[src/rtl/pps_phase_mon_if.sv]
// Record stream from the PPS phase monitor to the answer path: one signed phase record
// per channel per epoch, closed by a record flagged last.
interface pps_phase_mon_if #(
   parameter int N_CH  = 4,
   parameter int CNT_W = 30
);
   localparam int CH_W = $clog2(N_CH);

   // valid/ready: a record transfers on every rising clock edge where valid and ready are
   // both high; while valid is high and ready low, ch/phase/miss/last hold their values,
   // and valid only drops after the record has transferred.
   logic             valid;
   logic             ready;
   logic [CH_W-1:0]  ch;
   logic [CNT_W-1:0] phase;
   logic             miss;
   logic             last;

   modport master (output valid, ch, phase, miss, last, input ready);
   modport slave  (input valid, ch, phase, miss, last, output ready);
endinterface

[src/rtl/pps_phase_mon.sv]
// N-channel PPS phase monitor: channel 0 opens a +/-WIN capture window, then every channel's
// timestamp offset against the reference is streamed out, with miss, overrun and ref-loss status.
module pps_phase_mon #(
   parameter int N_CH    = 4,
   parameter int CNT_W   = 30,
   parameter int SYNC_ST = 2,
   parameter int WIN     = 50_000_000,
   parameter int REF_TO  = 110_000_000
) (
   input  logic            i_clk,
   input  logic            i_res,
   input  logic [N_CH-1:0] i_pps,
   pps_phase_mon_if.master rec,
   output logic            o_ref_lost,
   output logic [7:0]      o_ovr_cnt,
   output logic [1:0]      o_dbg_state
);
   localparam int CH_W = $clog2(N_CH);
   localparam int WD_W = $clog2(REF_TO + 2);
   localparam logic [CH_W-1:0]         LAST_CH = CH_W'(N_CH - 1);
   localparam logic signed [CNT_W-1:0] WIN_P   = CNT_W'(WIN);
   localparam logic signed [CNT_W-1:0] WIN_N   = -WIN_P;
   localparam logic [WD_W-1:0]         WD_LIM  = WD_W'(REF_TO);

   typedef enum logic [1:0] {
      S_IDLE    = 2'd0,
      S_COLLECT = 2'd1,
      S_REPORT  = 2'd2
   } state_t;

   state_t state, state_nx;

   logic [N_CH-1:0]  sync_q [SYNC_ST];
   logic [N_CH-1:0]  pps_prev;
   logic [N_CH-1:0]  pps_edge;
   logic [CNT_W-1:0] cnt;
   logic [CNT_W-1:0] ts [N_CH];
   logic [CNT_W-1:0] ts_ref;
   logic [N_CH-1:0]  fresh;
   logic [CNT_W-1:0] win_cnt;
   logic [WD_W-1:0]  wd;
   logic [CH_W-1:0]  rec_k;

   logic                    ref_edge;
   logic                    hs;
   logic                    last_hs;
   logic [CH_W-1:0]         sel_k;
   logic signed [CNT_W-1:0] sel_d;
   logic                    sel_miss;
   logic [CNT_W-1:0]        sel_phase;

   assign ref_edge    = pps_edge[0];
   assign hs          = rec.valid & rec.ready;
   assign last_hs     = hs & (rec_k == LAST_CH);
   assign o_ref_lost  = (wd > WD_LIM);
   assign o_dbg_state = state;

   // Identical latency on every channel, so it cancels out of the phase difference.
   always_ff @(posedge i_clk or posedge i_res) begin
      if (i_res) begin
         for (int i = 0; i < SYNC_ST; i++) sync_q[i] <= '0;
         pps_prev <= '0;
         pps_edge <= '0;
      end else begin
         sync_q[0] <= i_pps;
         for (int i = 1; i < SYNC_ST; i++) sync_q[i] <= sync_q[i-1];
         pps_prev <= sync_q[SYNC_ST-1];
         pps_edge <= sync_q[SYNC_ST-1] & ~pps_prev;
      end
   end

   always_ff @(posedge i_clk or posedge i_res) begin
      if (i_res) state <= S_IDLE;
      else       state <= state_nx;
   end

   always_comb begin
      state_nx = state;
      case (state)
         S_IDLE:    if (ref_edge) state_nx = S_COLLECT;
         S_COLLECT: if (win_cnt == '0) state_nx = S_REPORT;
         S_REPORT:  if (last_hs) state_nx = S_IDLE;
         default:   state_nx = S_IDLE;
      endcase
   end

   // Record to load next: the current index when first presenting, the following one on a handshake.
   always_comb begin
      sel_k = rec_k;
      if (rec.valid && rec_k != LAST_CH) sel_k = rec_k + CH_W'(1);
      sel_d     = ts[sel_k] - ts_ref;
      sel_miss  = ~fresh[sel_k] | (sel_d > WIN_P) | (sel_d < WIN_N);
      sel_phase = sel_miss ? '0 : sel_d;
      if (sel_k == '0) begin
         sel_miss  = 1'b0;
         sel_phase = '0;
      end
   end

   always_ff @(posedge i_clk or posedge i_res) begin
      if (i_res) begin
         cnt       <= '0;
         for (int k = 0; k < N_CH; k++) ts[k] <= '0;
         ts_ref    <= '0;
         fresh     <= '0;
         win_cnt   <= '0;
         wd        <= '0;
         o_ovr_cnt <= '0;
         rec_k     <= '0;
         rec.valid <= 1'b0;
         rec.ch    <= '0;
         rec.phase <= '0;
         rec.miss  <= 1'b0;
         rec.last  <= 1'b0;
      end else begin
         cnt <= cnt + CNT_W'(1);

         // The end-of-epoch clear beats an edge landing in the same cycle.
         for (int k = 0; k < N_CH; k++) begin
            if (pps_edge[k]) ts[k] <= cnt;
            fresh[k] <= last_hs ? 1'b0 : (fresh[k] | pps_edge[k]);
         end

         if (state == S_IDLE && ref_edge) begin
            ts_ref  <= cnt;
            win_cnt <= CNT_W'(WIN);
            wd      <= '0;
         end else begin
            if (state == S_COLLECT && win_cnt != '0) win_cnt <= win_cnt - CNT_W'(1);
            if (wd <= WD_LIM) wd <= wd + WD_W'(1);
         end

         if (state != S_IDLE && ref_edge && o_ovr_cnt != 8'hFF) o_ovr_cnt <= o_ovr_cnt + 8'd1;

         if (state == S_REPORT) begin
            if (!rec.valid || (hs && rec_k != LAST_CH)) begin
               rec_k     <= sel_k;
               rec.valid <= 1'b1;
               rec.ch    <= sel_k;
               rec.phase <= sel_phase;
               rec.miss  <= sel_miss;
               rec.last  <= (sel_k == LAST_CH);
            end else if (hs) begin
               rec.valid <= 1'b0;
            end
         end else begin
            rec_k     <= '0;
            rec.valid <= 1'b0;
         end
      end
   end
endmodule

[src/flat_wrapper.sv]
// flat-port wrapper written by rule: the top's interface ports become plain ports
module pps_phase_mon_flat 
#(
   parameter int N_CH    = 4,
   parameter int CNT_W   = 30,
   parameter int SYNC_ST = 2,
   parameter int WIN     = 50_000_000,
   parameter int REF_TO  = 110_000_000
)
  (i_clk, i_res, i_pps, o_ref_lost, o_ovr_cnt, o_dbg_state, rec_valid, rec_ch, rec_phase, rec_miss, rec_last, rec_ready);
  pps_phase_mon_if #(.N_CH(N_CH), .CNT_W(CNT_W)) rec_i ();
  input  logic i_clk;
  input  logic i_res;
  input  logic [N_CH-1:0] i_pps;
  output logic o_ref_lost;
  output logic [7:0] o_ovr_cnt;
  output logic [1:0] o_dbg_state;
  output wire logic [$bits(rec_i.valid)-1:0] rec_valid;
  output wire logic [$bits(rec_i.ch)-1:0] rec_ch;
  output wire logic [$bits(rec_i.phase)-1:0] rec_phase;
  output wire logic [$bits(rec_i.miss)-1:0] rec_miss;
  output wire logic [$bits(rec_i.last)-1:0] rec_last;
  input wire logic [$bits(rec_i.ready)-1:0] rec_ready;
  assign rec_valid = rec_i.valid;
  assign rec_ch = rec_i.ch;
  assign rec_phase = rec_i.phase;
  assign rec_miss = rec_i.miss;
  assign rec_last = rec_i.last;
  assign rec_i.ready = rec_ready;
  pps_phase_mon #(.N_CH(N_CH), .CNT_W(CNT_W), .SYNC_ST(SYNC_ST), .WIN(WIN), .REF_TO(REF_TO)) u_core (.i_clk(i_clk), .i_res(i_res), .i_pps(i_pps), .rec(rec_i), .o_ref_lost(o_ref_lost), .o_ovr_cnt(o_ovr_cnt), .o_dbg_state(o_dbg_state));
endmodule
[config.mk]
export PLATFORM = ihp-sg13g2
export DESIGN_NAME = pps_phase_mon_flat
export DESIGN_NICKNAME = d
export VERILOG_FILES = /design/src/rtl/pps_phase_mon_if.sv /design/src/rtl/pps_phase_mon.sv /design/src/flat_wrapper.sv
export SDC_FILE = /design/constraint.sdc
export NUM_CORES = 1
export LEC_CHECK = 0
export BUFFER_PORTS_ARGS = -buffer_cell sg13g2_buf_2
export CAP_MARGIN = 15
export CORE_MARGIN = 35
export CORE_UTILIZATION = 25
export DETAILED_ROUTE_END_ITERATION = 10
export GPL_ROUTABILITY_DRIVEN = 1
export GPL_TIMING_DRIVEN = 0
export PLACE_DENSITY = 0.47
export SYNTH_ARGS = -nofsm -noshare
export SYNTH_HDL_FRONTEND = slang
export SYNTH_SLANG_ARGS = --single-unit
[constraint.sdc]
create_clock -name i_clk -period 12.15 [get_ports i_clk]
set_clock_uncertainty 0.2 [all_clocks]
set_input_delay 3.645 -clock i_clk [delete_from_list [all_inputs] [get_ports i_clk]]
set_output_delay 3.645 -clock i_clk [all_outputs]
set_load 0.01 [all_outputs]
==> impl_metrics.ini, run 1 <==
[setup_path]
path_max_fanout = 8
reg2reg_depth = 30
cp-startpoint = rec_ready
r2r-end = u_core.rec.phase[3]$_DFFE_PP0P_
critPathRequiredTime_ns = 12.09
r2r_start = u_core.rec.valid$_DFFE_PP0P_
rrSetupSlack_ns = 6.37
worstSetupStartpointType = input port
end_kind = flop
arrival_ns = 5.86
worst-setup-path-type = in2reg

[cells_and_area]
insertedDiodeCount = 0
fillers = 8630
fin_util_pct = 28.3
multi_input_area_um2 = 14900
layout-drive-gt1-share_pct = 8.80
area.growth.synth_to_final_pct = 11.5
register_area_um2 = 14700
stdcell_area_um2 = 36300
nets = 2278

[sta]
rsz0062_at_grt = false
drv_fanout = 0
worst_slew_pin_slew_ns = 0.437
slew_violations = 0
max_freq_mhz = 169
hold_viol_final = 0
fin_tns_setup_ns = 0
fin_crit_sh_pct = 48.7
relSlewSlack_pct = 82.6
setup_viol = 0
fin_crit_ns = 5.92

[power]
irDropWorstVdd_mv = 2.16
power.total_mw = 2.79
leakagePower_nw = 5920
powerDensity_nw_per_um2 = 77.0

[yosys]
syn_nets = 2041
synth.most_common_cell = dfrbpq_1
synth_area_leaders = dfrbpq_1 45%, mux2_1 7.3%, o21ai_1 5.1%
syn_area_um2 = 32600
ys_types = 39
yosys_warnings = 1
syn_avg_cell_area_um2 = 16.0
ys.flop_type = dfrbpq_1
ys_top_cells_by_count = 301 x dfrbpq_1, 212 x nand2_1, 184 x o21ai_1
netlist_instances = 2034
synth_top_cell_area_share_pct = 45.3
yosys.area.top_type = dfrbpq_1
yosysSeqAreaShare_pct = 45.3
ys_seq_elements = 301

[grt]
grt_pass1_vias = 15600
antenna_found_initial = 0
grt_overflow = 0
grt_pass1_wl_um = 123000
grt_max_degree = 9
track_usage_pct = 5.81

[floorplan]
ios = 53
core_area_um2 = 128000
die_x_um = 431
initial_core_util_pct = 25.4
rows = 94
num_tap_cells = 0
die_y_um = 431
dieArea_um2 = 186000

[job]
cap_violations = 0

[worst_hold_path]
min_to = u_core.pps_prev[0]$_DFF_PP0_
hold_class = reg2reg
min_path_cells = 0
hold_start = u_core.sync_q[0]$_DFF_PP0_

[clocking]
cts_root_buf = buf_16
postCtsSetupBuffers = 0
cts_sinks = 301
cts_tree = built
cts_inserted_buffers = 47
clock_latency_ns = 0.29
cts_max_path_buffers = 3
htreeDepth = 3
clk_pin_slew_ns = 0.02

[placement]
gp_congestion = 0.486
io_buffers = 52
post-dp-hpwl_um = 65600
placed_area_um2 = 34000

[detailed_routing]
ant_nets = 0
dr.pass1.iters = 5
drt_iter0_drc = 734
wl_um = 83600
wl_per_cell_um = 36.8
vias = 15200
via_per_inst = 6.68
drc_errors = 0

[run_status]
status = finished, final reports clean
[worst max-delay path, stage by stage]
cell and delay, ns:
buf_2 0.07, nand2b_1 0.06, a21o_1 0.11, buf_1 0.30
nor3_1 0.42, inv_1 0.14, nor2_1 0.15, nand2_1 0.09
nor3_1 0.11, a22oi_1 0.13, buf_8 0.14, buf_16 0.09
buf_1 0.25, o21ai_1 0.15
[timing repair]
item	in CTS	in global routing
endpoints found under the setup margin	0	0
hold buffers	4	0
hold endpoints to repair	4	0
resized for setup	0	0
[state kept, by name, summed over array words and instances, names as in the netlist]
name / flops
u_core.o_ovr_cnt: 8
u_core.ts_ref: 30
u_core.sync_q: 8
u_core.ts: 120
u_core.rec_k: 2
u_core.pps_edge: 4
u_core.rec.last: 1
u_core.pps_prev: 4
u_core.fresh: 4
u_core.wd: 27
u_core.rec.ch: 2
u_core.rec.phase: 27
u_core.win_cnt: 30
u_core.o_dbg_state: 2
u_core.rec.valid: 1
u_core.cnt: 30
u_core.rec.miss: 1
[layout by cell type, fill, tap and decap left out, types with 9 or more instances in the layout]
cell / synthesis / final
mux2_1: 131 / 131
dfrbpq_1: 301 / 301
and4_1: 13 / 13
buf_8: 24 / 25
xnor2_1: 66 / 66
and3_1: 15 / 15
buf_2: 31 / 83
a21oi_1: 95 / 95
nand3_1: 69 / 69
nand4_1: 36 / 36
nor3_1: 35 / 35
o21ai_1: 184 / 184
buf_1: 164 / 296
nand2_1: 212 / 212
nand2b_1: 55 / 55
xor2_1: 42 / 42
a22oi_1: 48 / 48
nor4_1: 18 / 18
nor2b_1: 36 / 36
nor2_1: 130 / 130
inv_1: 84 / 84
nand3b_1: 14 / 14
and2_1: 43 / 43
buf_4: 22 / 22
or3_1: 13 / 13
a221oi_1: 48 / 48
a21o_1: 46 / 46
buf_16: 3 / 52
or4_1: 9 / 9
or2_1: 29 / 29
[cells by family (layout without fill, tap and decap cells)]
family / count (synthesis) / count (layout) / share of synthesized area [%]
and+or+nand+nor: 737 / 737 / 19.9
AOI/OAI and AO/OA: 428 / 428 / 13.6
buffers and inverters: 329 / 567 / 9.08
DFF: 301 / 301 / 45.3
muxes: 131 / 131 / 7.30
xor gates and xnor gates: 108 / 108 / 4.82
[where the power goes]
group          switching (mW)  total (mW)  internal (mW)
clock                   0.321       0.919          0.593
combinational           0.246       0.421          0.174
sequential             0.0262        1.45           1.43
[worst max-delay path by stage]
stage | end | cells past startpoint
after floorplan | u_core.cnt[0]$_DFF_PP0_ | 1
after global placement | u_core.rec.phase[22]$_DFFE_PP0P_ | 2
after detailed placement | u_core.rec.phase[2]$_DFFE_PP0P_ | 14
after CTS | u_core.rec.phase[3]$_DFFE_PP0P_ | 14
after global routing | u_core.rec.phase[2]$_DFFE_PP0P_ | 30
final | u_core.rec.phase[3]$_DFFE_PP0P_ | 14
[per-layer routing]
layer   track usage [%]  wire (µm)  up-vias
Metal5           0.0311        132        -
Metal4          0.00898       2240       11
Metal3             10.6      41500      339
Metal2             12.8      39800     7184
Metal1                -          -     7639
[stage by stage]
step / instances / setup WS, ns / hold WS (ns)
finish: 2272 / 6.23 / 0.00241
global route: 2272 / 5.90 / 0.00409
CTS: 2272 / 6.21 / 0.00316
detailed placement: 2218 / 5.90 / -0.0158
global placement: 2086 / 0.401 / -0.0145
floorplan: 2034 / 3.02 / -0.0164
[cell type report]
class	instances	area share, %
flip-flops and latches	301	40.6
multi-input cells	1404	40.9
repair buffers	188	4.12
inverters	85	1.28
clock buffers	50	6.19
plain buffers	244	6.87
No activity file was read; power rests on OpenSTA's default activity.
==> run 2, diff against run 1 <==
clock period = 5.98 ns   (was 12.15 ns; I/O delays follow)
==> run 2 against run 1 <==
Combinational power up 100%. Total power rose by 100%. Hold slack about the same. Register-to-register slack got worse by 5.9 ns. Final cell count is essentially flat. Setup slack lost 5.7 ns. Core utilization hardly changed. Die area stayed put. Sequential power is 100% higher. Sequential share of layout area about the same.
==> impl_metrics.ini, run 2 (synthesis results as in run 1) <==
[setup_path]
end_kind = flop
cp-startpoint = u_core.rec_k[0]$_DFFE_PP0P_
arrival_ns = 5.40
cpMostUsedCell = buf_1
path_max_fanout = 8
critPathTopFamily = buffers and inverters
cp_num_buf_inv = 17
slowest_delay_ns = 0.28
slowest_stage = buf_1
worst-setup-path-type = reg2reg
rrSetupSlack_ns = 0.51
reg2reg_depth = 30
r2r_start = u_core.rec_k[0]$_DFFE_PP0P_
r2r-end = u_core.rec.phase[3]$_DFFE_PP0P_
worstSetupStartpointType = flop
critPathRequiredTime_ns = 5.92

[cells_and_area]
mostFrequentLayoutCell = dfrbpq_1
top_register = u_core.ts
fin_util_pct = 28.3
largest_reg_flops = 120
multi_input_area_um2 = 14900
area.growth.synth_to_final_pct = 11.5
insertedDiodeCount = 0
most-common-layout-cells = 301 x dfrbpq_1, 293 x buf_1, 212 x nand2_1
final_cells = 2271
fillers = 8631
layout-drive-gt1-share_pct = 9.03
nets = 2277
register_area_um2 = 14700

[power]
combPwrFrac_pct = 15.1
irDropWorstVdd_mv = 4.29
switching_share_pct = 21.2
switching_power_mw = 1.20
leakagePower_nw = 5930
p_int_mw = 4.46
clock_power_share_pct = 32.7
seqPwrFrac_pct = 52.1
powerDensity_nw_per_um2 = 156

[sta]
fin_crit_ns = 5.47
setup_viol = 0
slew_violations = 0
fin_crit_sh_pct = 91.4
drv_fanout = 0
rsz0062_at_grt = false
worst_slew_pin_slew_ns = 0.439
hold_viol_final = 0
relSlewSlack_pct = 82.5
max_freq_mhz = 183

[detailed_routing]
drc_errors = 0
dr.pass1.iters = 5
via_per_inst = 6.68
drt_iter0_drc = 755
vias = 15200
wl_um = 83600
wl_per_cell_um = 36.8
ant_nets = 0

[clocking]
htreeDepth = 3
clk_pin_slew_ns = 0.02
cts_max_path_buffers = 3
cts_tree = built
postCtsSetupBuffers = 0
cts_root_buf = buf_16
clock_latency_ns = 0.28
cts_inserted_buffers = 47
cts_sinks = 301

[floorplan]
dieArea_um2 = 186000
die_y_um = 431
initial_core_util_pct = 25.4
ios = 53
die_x_um = 431
rows = 94
num_tap_cells = 0
core_area_um2 = 128000

[placement]
post-dp-hpwl_um = 65800
io_buffers = 52
gp_congestion = 0.487
dp_cells = 2218

[grt]
grt_pass1_vias = 15800
track_usage_pct = 5.80
grt_pass1_wl_um = 122000
grt_max_degree = 9
grt_overflow = 0
antenna_found_initial = 0

[run_status]
status = finished, final reports clean

[worst_hold_path]
min_to = u_core.sync_q[1]$_DFF_PP0_
hold_class = reg2reg
min_path_cells = 0
hold_start = u_core.sync_q[5]$_DFF_PP0_

[job]
cap_violations = 0
## run 2: cell count changes in the layout (fill, tap and decap cells not counted)
cell	before	now
nor4_1	18	17
buf_1	296	293
buf_2	83	86
inv_1	84	83
nor4_2	0	1
dlygate4sd3_1	4	3
inv_2	1	2
## run 2: timing repair
action,CTS,global route
setup endpoints to repair,0,16
hold buffers,3,0
endpoints found under the hold margin,3,0
resized for setup,0,4
## run 2: worst max path at each step
stage / endpoint / slack, ns / cells after the start
finish: u_core.rec.phase[3]$_DFFE_PP0P_ / 0.51 / 30
global route: u_core.rec.phase[3]$_DFFE_PP0P_ / 0.02 / 30
CTS: u_core.rec.phase[3]$_DFFE_PP0P_ / 0.18 / 30
detailed placement: u_core.rec.phase[2]$_DFFE_PP0P_ / 0.21 / 30
global placement: u_core.rec.phase[22]$_DFFE_PP0P_ / -0.28 / 2
floorplan: u_core.cnt[0]$_DFF_PP0_ / 1.21 / 1
## run 2: final cells by class
type | instances | share of cell area [%]
Clock buffer | 50 | 6.19
Buffer | 244 | 6.87
Multi-Input combinational cell | 1404 | 40.9
Sequential cell | 301 | 40.6
Timing Repair Buffer | 187 | 4.09
Inverter | 85 | 1.28
## run 2: worst register-to-register path: cells and delay by family (launching register included)
family | cells | stage delay [ns]
flip-flops | 1 | 0.19
AO/OA/AOI/OAI | 9 | 1.25
AND/OR/NAND/NOR | 4 | 0.61
buffers and inverters | 17 | 3.09
## run 2: per-layer routing
layer | track usage, % | wire, µm
Metal3 | 10.5 | 41500
Metal5 | 0 | 0
Metal4 | 0.153 | 2330
Metal2 | 12.8 | 39900
## run 2: power by group through the flow
| stage | clock network, mW | registers [mW] | logic (mW) |
|---|---|---|---|
| floorplan | 0 | 2.99 | 0.589 |
| global placement | 0 | 3.01 | 0.825 |
| detailed placement | 0 | 2.98 | 0.855 |
| CTS | 1.87 | 2.96 | 0.861 |
| global route | 1.94 | 2.96 | 0.955 |
| finish | 1.85 | 2.95 | 0.856 |
## run 2: through the flow
stage / hold WS, ns / worst slack, ns / power [mW] / cell area [µm²] / setup TNS [ns]
floorplan: -0.0164 / 1.21 / 3.57 / 32600 / 0
global placement: -0.0150 / -0.282 / 3.83 / 33000 / -37.35
detailed placement: -0.0137 / 0.208 / 3.83 / 34000 / 0
CTS: 0.00692 / 0.179 / 5.68 / 36300 / 0
global route: 0.0189 / 0.0175 / 5.86 / 36300 / 0
finish: 0.00288 / 0.514 / 5.66 / 36300 / 0
==> run 3, diff against run 2 <==
ABC_AREA = 1   (was default)
PLACE_DENSITY = 0.48   (was 0.47)
==> run 3 against run 2 <==
Count of clock-buffer cells in the layout is the same. Total power grew 25%. Flip-flop and latch count is the same. Non-clock buffer count shrank 174. Area after synthesis shrank 19%. Final cell count shrank 17%. Largest power group unchanged.
==> impl_metrics.ini, run 3 <==
[sta]
drv_fanout = 0
worst_slew_pin_slew_ns = 0.358
setup_slack_ns = 1.19
relSlewSlack_pct = 85.7
slew_violations = 0
fin_tns_setup_ns = 0
fin_crit_ns = 4.79
max_freq_mhz = 209
fin_crit_sh_pct = 80.2
setup_viol = 0
rsz0062_at_grt = false
hold_viol_final = 0

[detailed_routing]
dr.pass1.iters = 4
via_per_inst = 6.12
drt_iter0_drc = 420
wl_per_cell_um = 30.0
ant_nets = 0
drc_errors = 0
vias = 11500
wl_um = 56300

[yosys]
ys_types = 36
yosys.area.top_type = dfrbpq_1
synth_top_cell_area_share_pct = 56.0
ys_top_cells_by_count = 301 x dfrbpq_1, 265 x nand2_1, 215 x nor2_1
synth.most_common_cell = dfrbpq_1
syn_area_um2 = 26300
synth_area_leaders = dfrbpq_1 56%, nand2_1 7.3%, nor2_1 5.9%
ys_seq_elements = 301
yosysSeqAreaShare_pct = 56.0
syn_nets = 1655
synthMuxAreaShare_pct = 0.138
netlist_instances = 1648
synth-compound-area-share_pct = 11.8
yosys_warnings = 1
synth_comb_area_leader = simple AND/OR/NAND/NOR gates
synth_xor_area_share_pct = 3.25
syn_avg_cell_area_um2 = 16.0
ys.flop_type = dfrbpq_1
yosys.area_share.simple_pct = 22.5

[setup_path]
worst-setup-path-type = reg2reg
end_kind = flop
arrival_ns = 4.74
worstSetupStartpointType = flop
cpMostUsedCell = nand2_2
critPathRequiredTime_ns = 5.92
path_max_fanout = 8
slowest_stage = nand4_1
slowest_delay_ns = 0.28

[clocking]
clk_pin_slew_ns = 0.03
cts_inserted_buffers = 47
cts_tree = built
clock_latency_ns = 0.27
htreeDepth = 3
postCtsSetupBuffers = 0
cts_root_buf = buf_16
cts_sinks = 301
cts_max_path_buffers = 3

[power]
switching_power_mw = 2.00
powerDensity_nw_per_um2 = 236
switching_share_pct = 28.2
seqPwrFrac_pct = 44.1
clock_power_share_pct = 25.8
leakagePower_nw = 4790
combPwrFrac_pct = 30.2
irDropWorstVdd_mv = 4.44
p_int_mw = 5.09

[cells_and_area]
multi_input_area_um2 = 9910
top_register = u_core.ts
area.growth.synth_to_final_pct = 14.0
fillers = 6955
most-common-layout-cells = 301 x dfrbpq_1, 265 x nand2_1, 215 x nor2_1
mostFrequentLayoutCell = dfrbpq_1
layout-drive-gt1-share_pct = 9.75
nets = 1883
insertedDiodeCount = 0
register_area_um2 = 14700
largest_reg_flops = 120

[floorplan]
die_y_um = 395
core_area_um2 = 104000
initial_core_util_pct = 25.3
ios = 53
dieArea_um2 = 156000
rows = 85
die_x_um = 395
num_tap_cells = 0

[grt]
grt_pass1_wl_um = 85600
grt_max_degree = 9
antenna_found_initial = 0
grt_overflow = 0
grt_pass1_vias = 12100
track_usage_pct = 4.71

[placement]
post-dp-hpwl_um = 44300
io_buffers = 52
gp_congestion = 0.483
preCtsSetupSlack_ns = 1.21

[worst_hold_path]
hold_class = reg2reg

[job]
cap_violations = 0

[run_status]
status = finished, final reports clean
## run 3: cell types whose count changed in the layout (fill, tap and decap cells not counted), moves of 34 or more
cell     change
a22oi_1     -43
mux2_1     -129
nor2_1      +85
and2_1      -41
o21ai_1     -67
nand3_1     -34
inv_1       +55
buf_1      -102
a21oi_1     +66
a21o_1      -40
nand2_1     +53
## run 3: through the flow
stage               total power, mW  instances  utilization [%]  area (µm²)  hold slack [ns]
floorplan                      4.67       1648                -       26300          -0.0164
global placement               5.24       1700             25.7       26800          -0.0129
detailed placement             5.31       1823             26.6       27700          -0.0127
CTS                            7.15       1877             28.8       30000         0.000761
global route                   7.49       1877             28.8       30000           0.0109
finish                         7.10       1877             28.8       30000          0.00120
## run 3: worst paths after layout
check | start | to | slack [ns] | cells past startpoint
setup reg to reg | u_core.rec_k[1]$_DFFE_PP0P_ | u_core.rec.phase[1]$_DFFE_PP0P_ | 1.19 | 38
hold / removal | u_core.sync_q[2]$_DFF_PP0_ | u_core.pps_prev[2]$_DFF_PP0_ | 0.001 | 0
hold reg to reg | u_core.sync_q[2]$_DFF_PP0_ | u_core.pps_prev[2]$_DFF_PP0_ | 0.001 | 0
setup / recovery | u_core.rec_k[1]$_DFFE_PP0P_ | u_core.rec.phase[1]$_DFFE_PP0P_ | 1.19 | 38
max in group asynchronous | i_res | u_core.ts[106]$_DFFE_PP0P_ | 2.96 | 6
min in group asynchronous | i_res | u_core.cnt[8]$_DFF_PP0_ | 1.98 | 4
## run 3: layer usage
layer | track usage, % | share of wire, % | wire length (µm)
Metal5 | 0 | 0.016 | 9
Metal2 | 10.8 | 51 | 29000
Metal4 | 0 | 0.72 | 404
Metal3 | 8.23 | 48 | 26900
## run 3: kinds of logic after synthesis
| group | after synthesis |
|---|---|
| buffers and inverters | 242 |
| muxes | 2 |
| and+or+nand+nor | 724 |
| xor gates and xnor gates | 59 |
| DFF | 301 |
| AOI/OAI and AO/OA | 320 |
## run 3: critical path: cells and delay by family, from the launching register on
family	cells	cell delay [ns]
and+or+nand+nor	25	2.24
buffers and inverters	11	1.74
DFF	1	0.24
AOI/OAI and AO/OA	1	0.12
xor gates and xnor gates	1	0.11
## run 3: power groups by stage
stage	registers, mW	clock network, mW	logic [mW]
floorplan	3.17	0	1.50
global placement	3.18	0	2.06
detailed placement	3.15	0	2.16
CTS	3.13	1.85	2.17
global route	3.15	1.93	2.41
finish	3.13	1.83	2.14
## run 3: timing repair
| item | 4_1_cts | 5_1_grt |
|---|---|---|
| hold buffers | 4 | 0 |
| hold endpoints to repair | 4 | 0 |
| resized for setup | 0 | 0 |
## run 3: layout make-up
cell class / count / share of cell area [%]
Buffer: 78 / 2.45
Clock buffer: 50 / 7.48
Inverter: 164 / 3.19
Multi-Input combinational cell: 1105 / 33.0
Sequential cell: 301 / 49.1
Timing Repair Buffer: 179 / 4.76
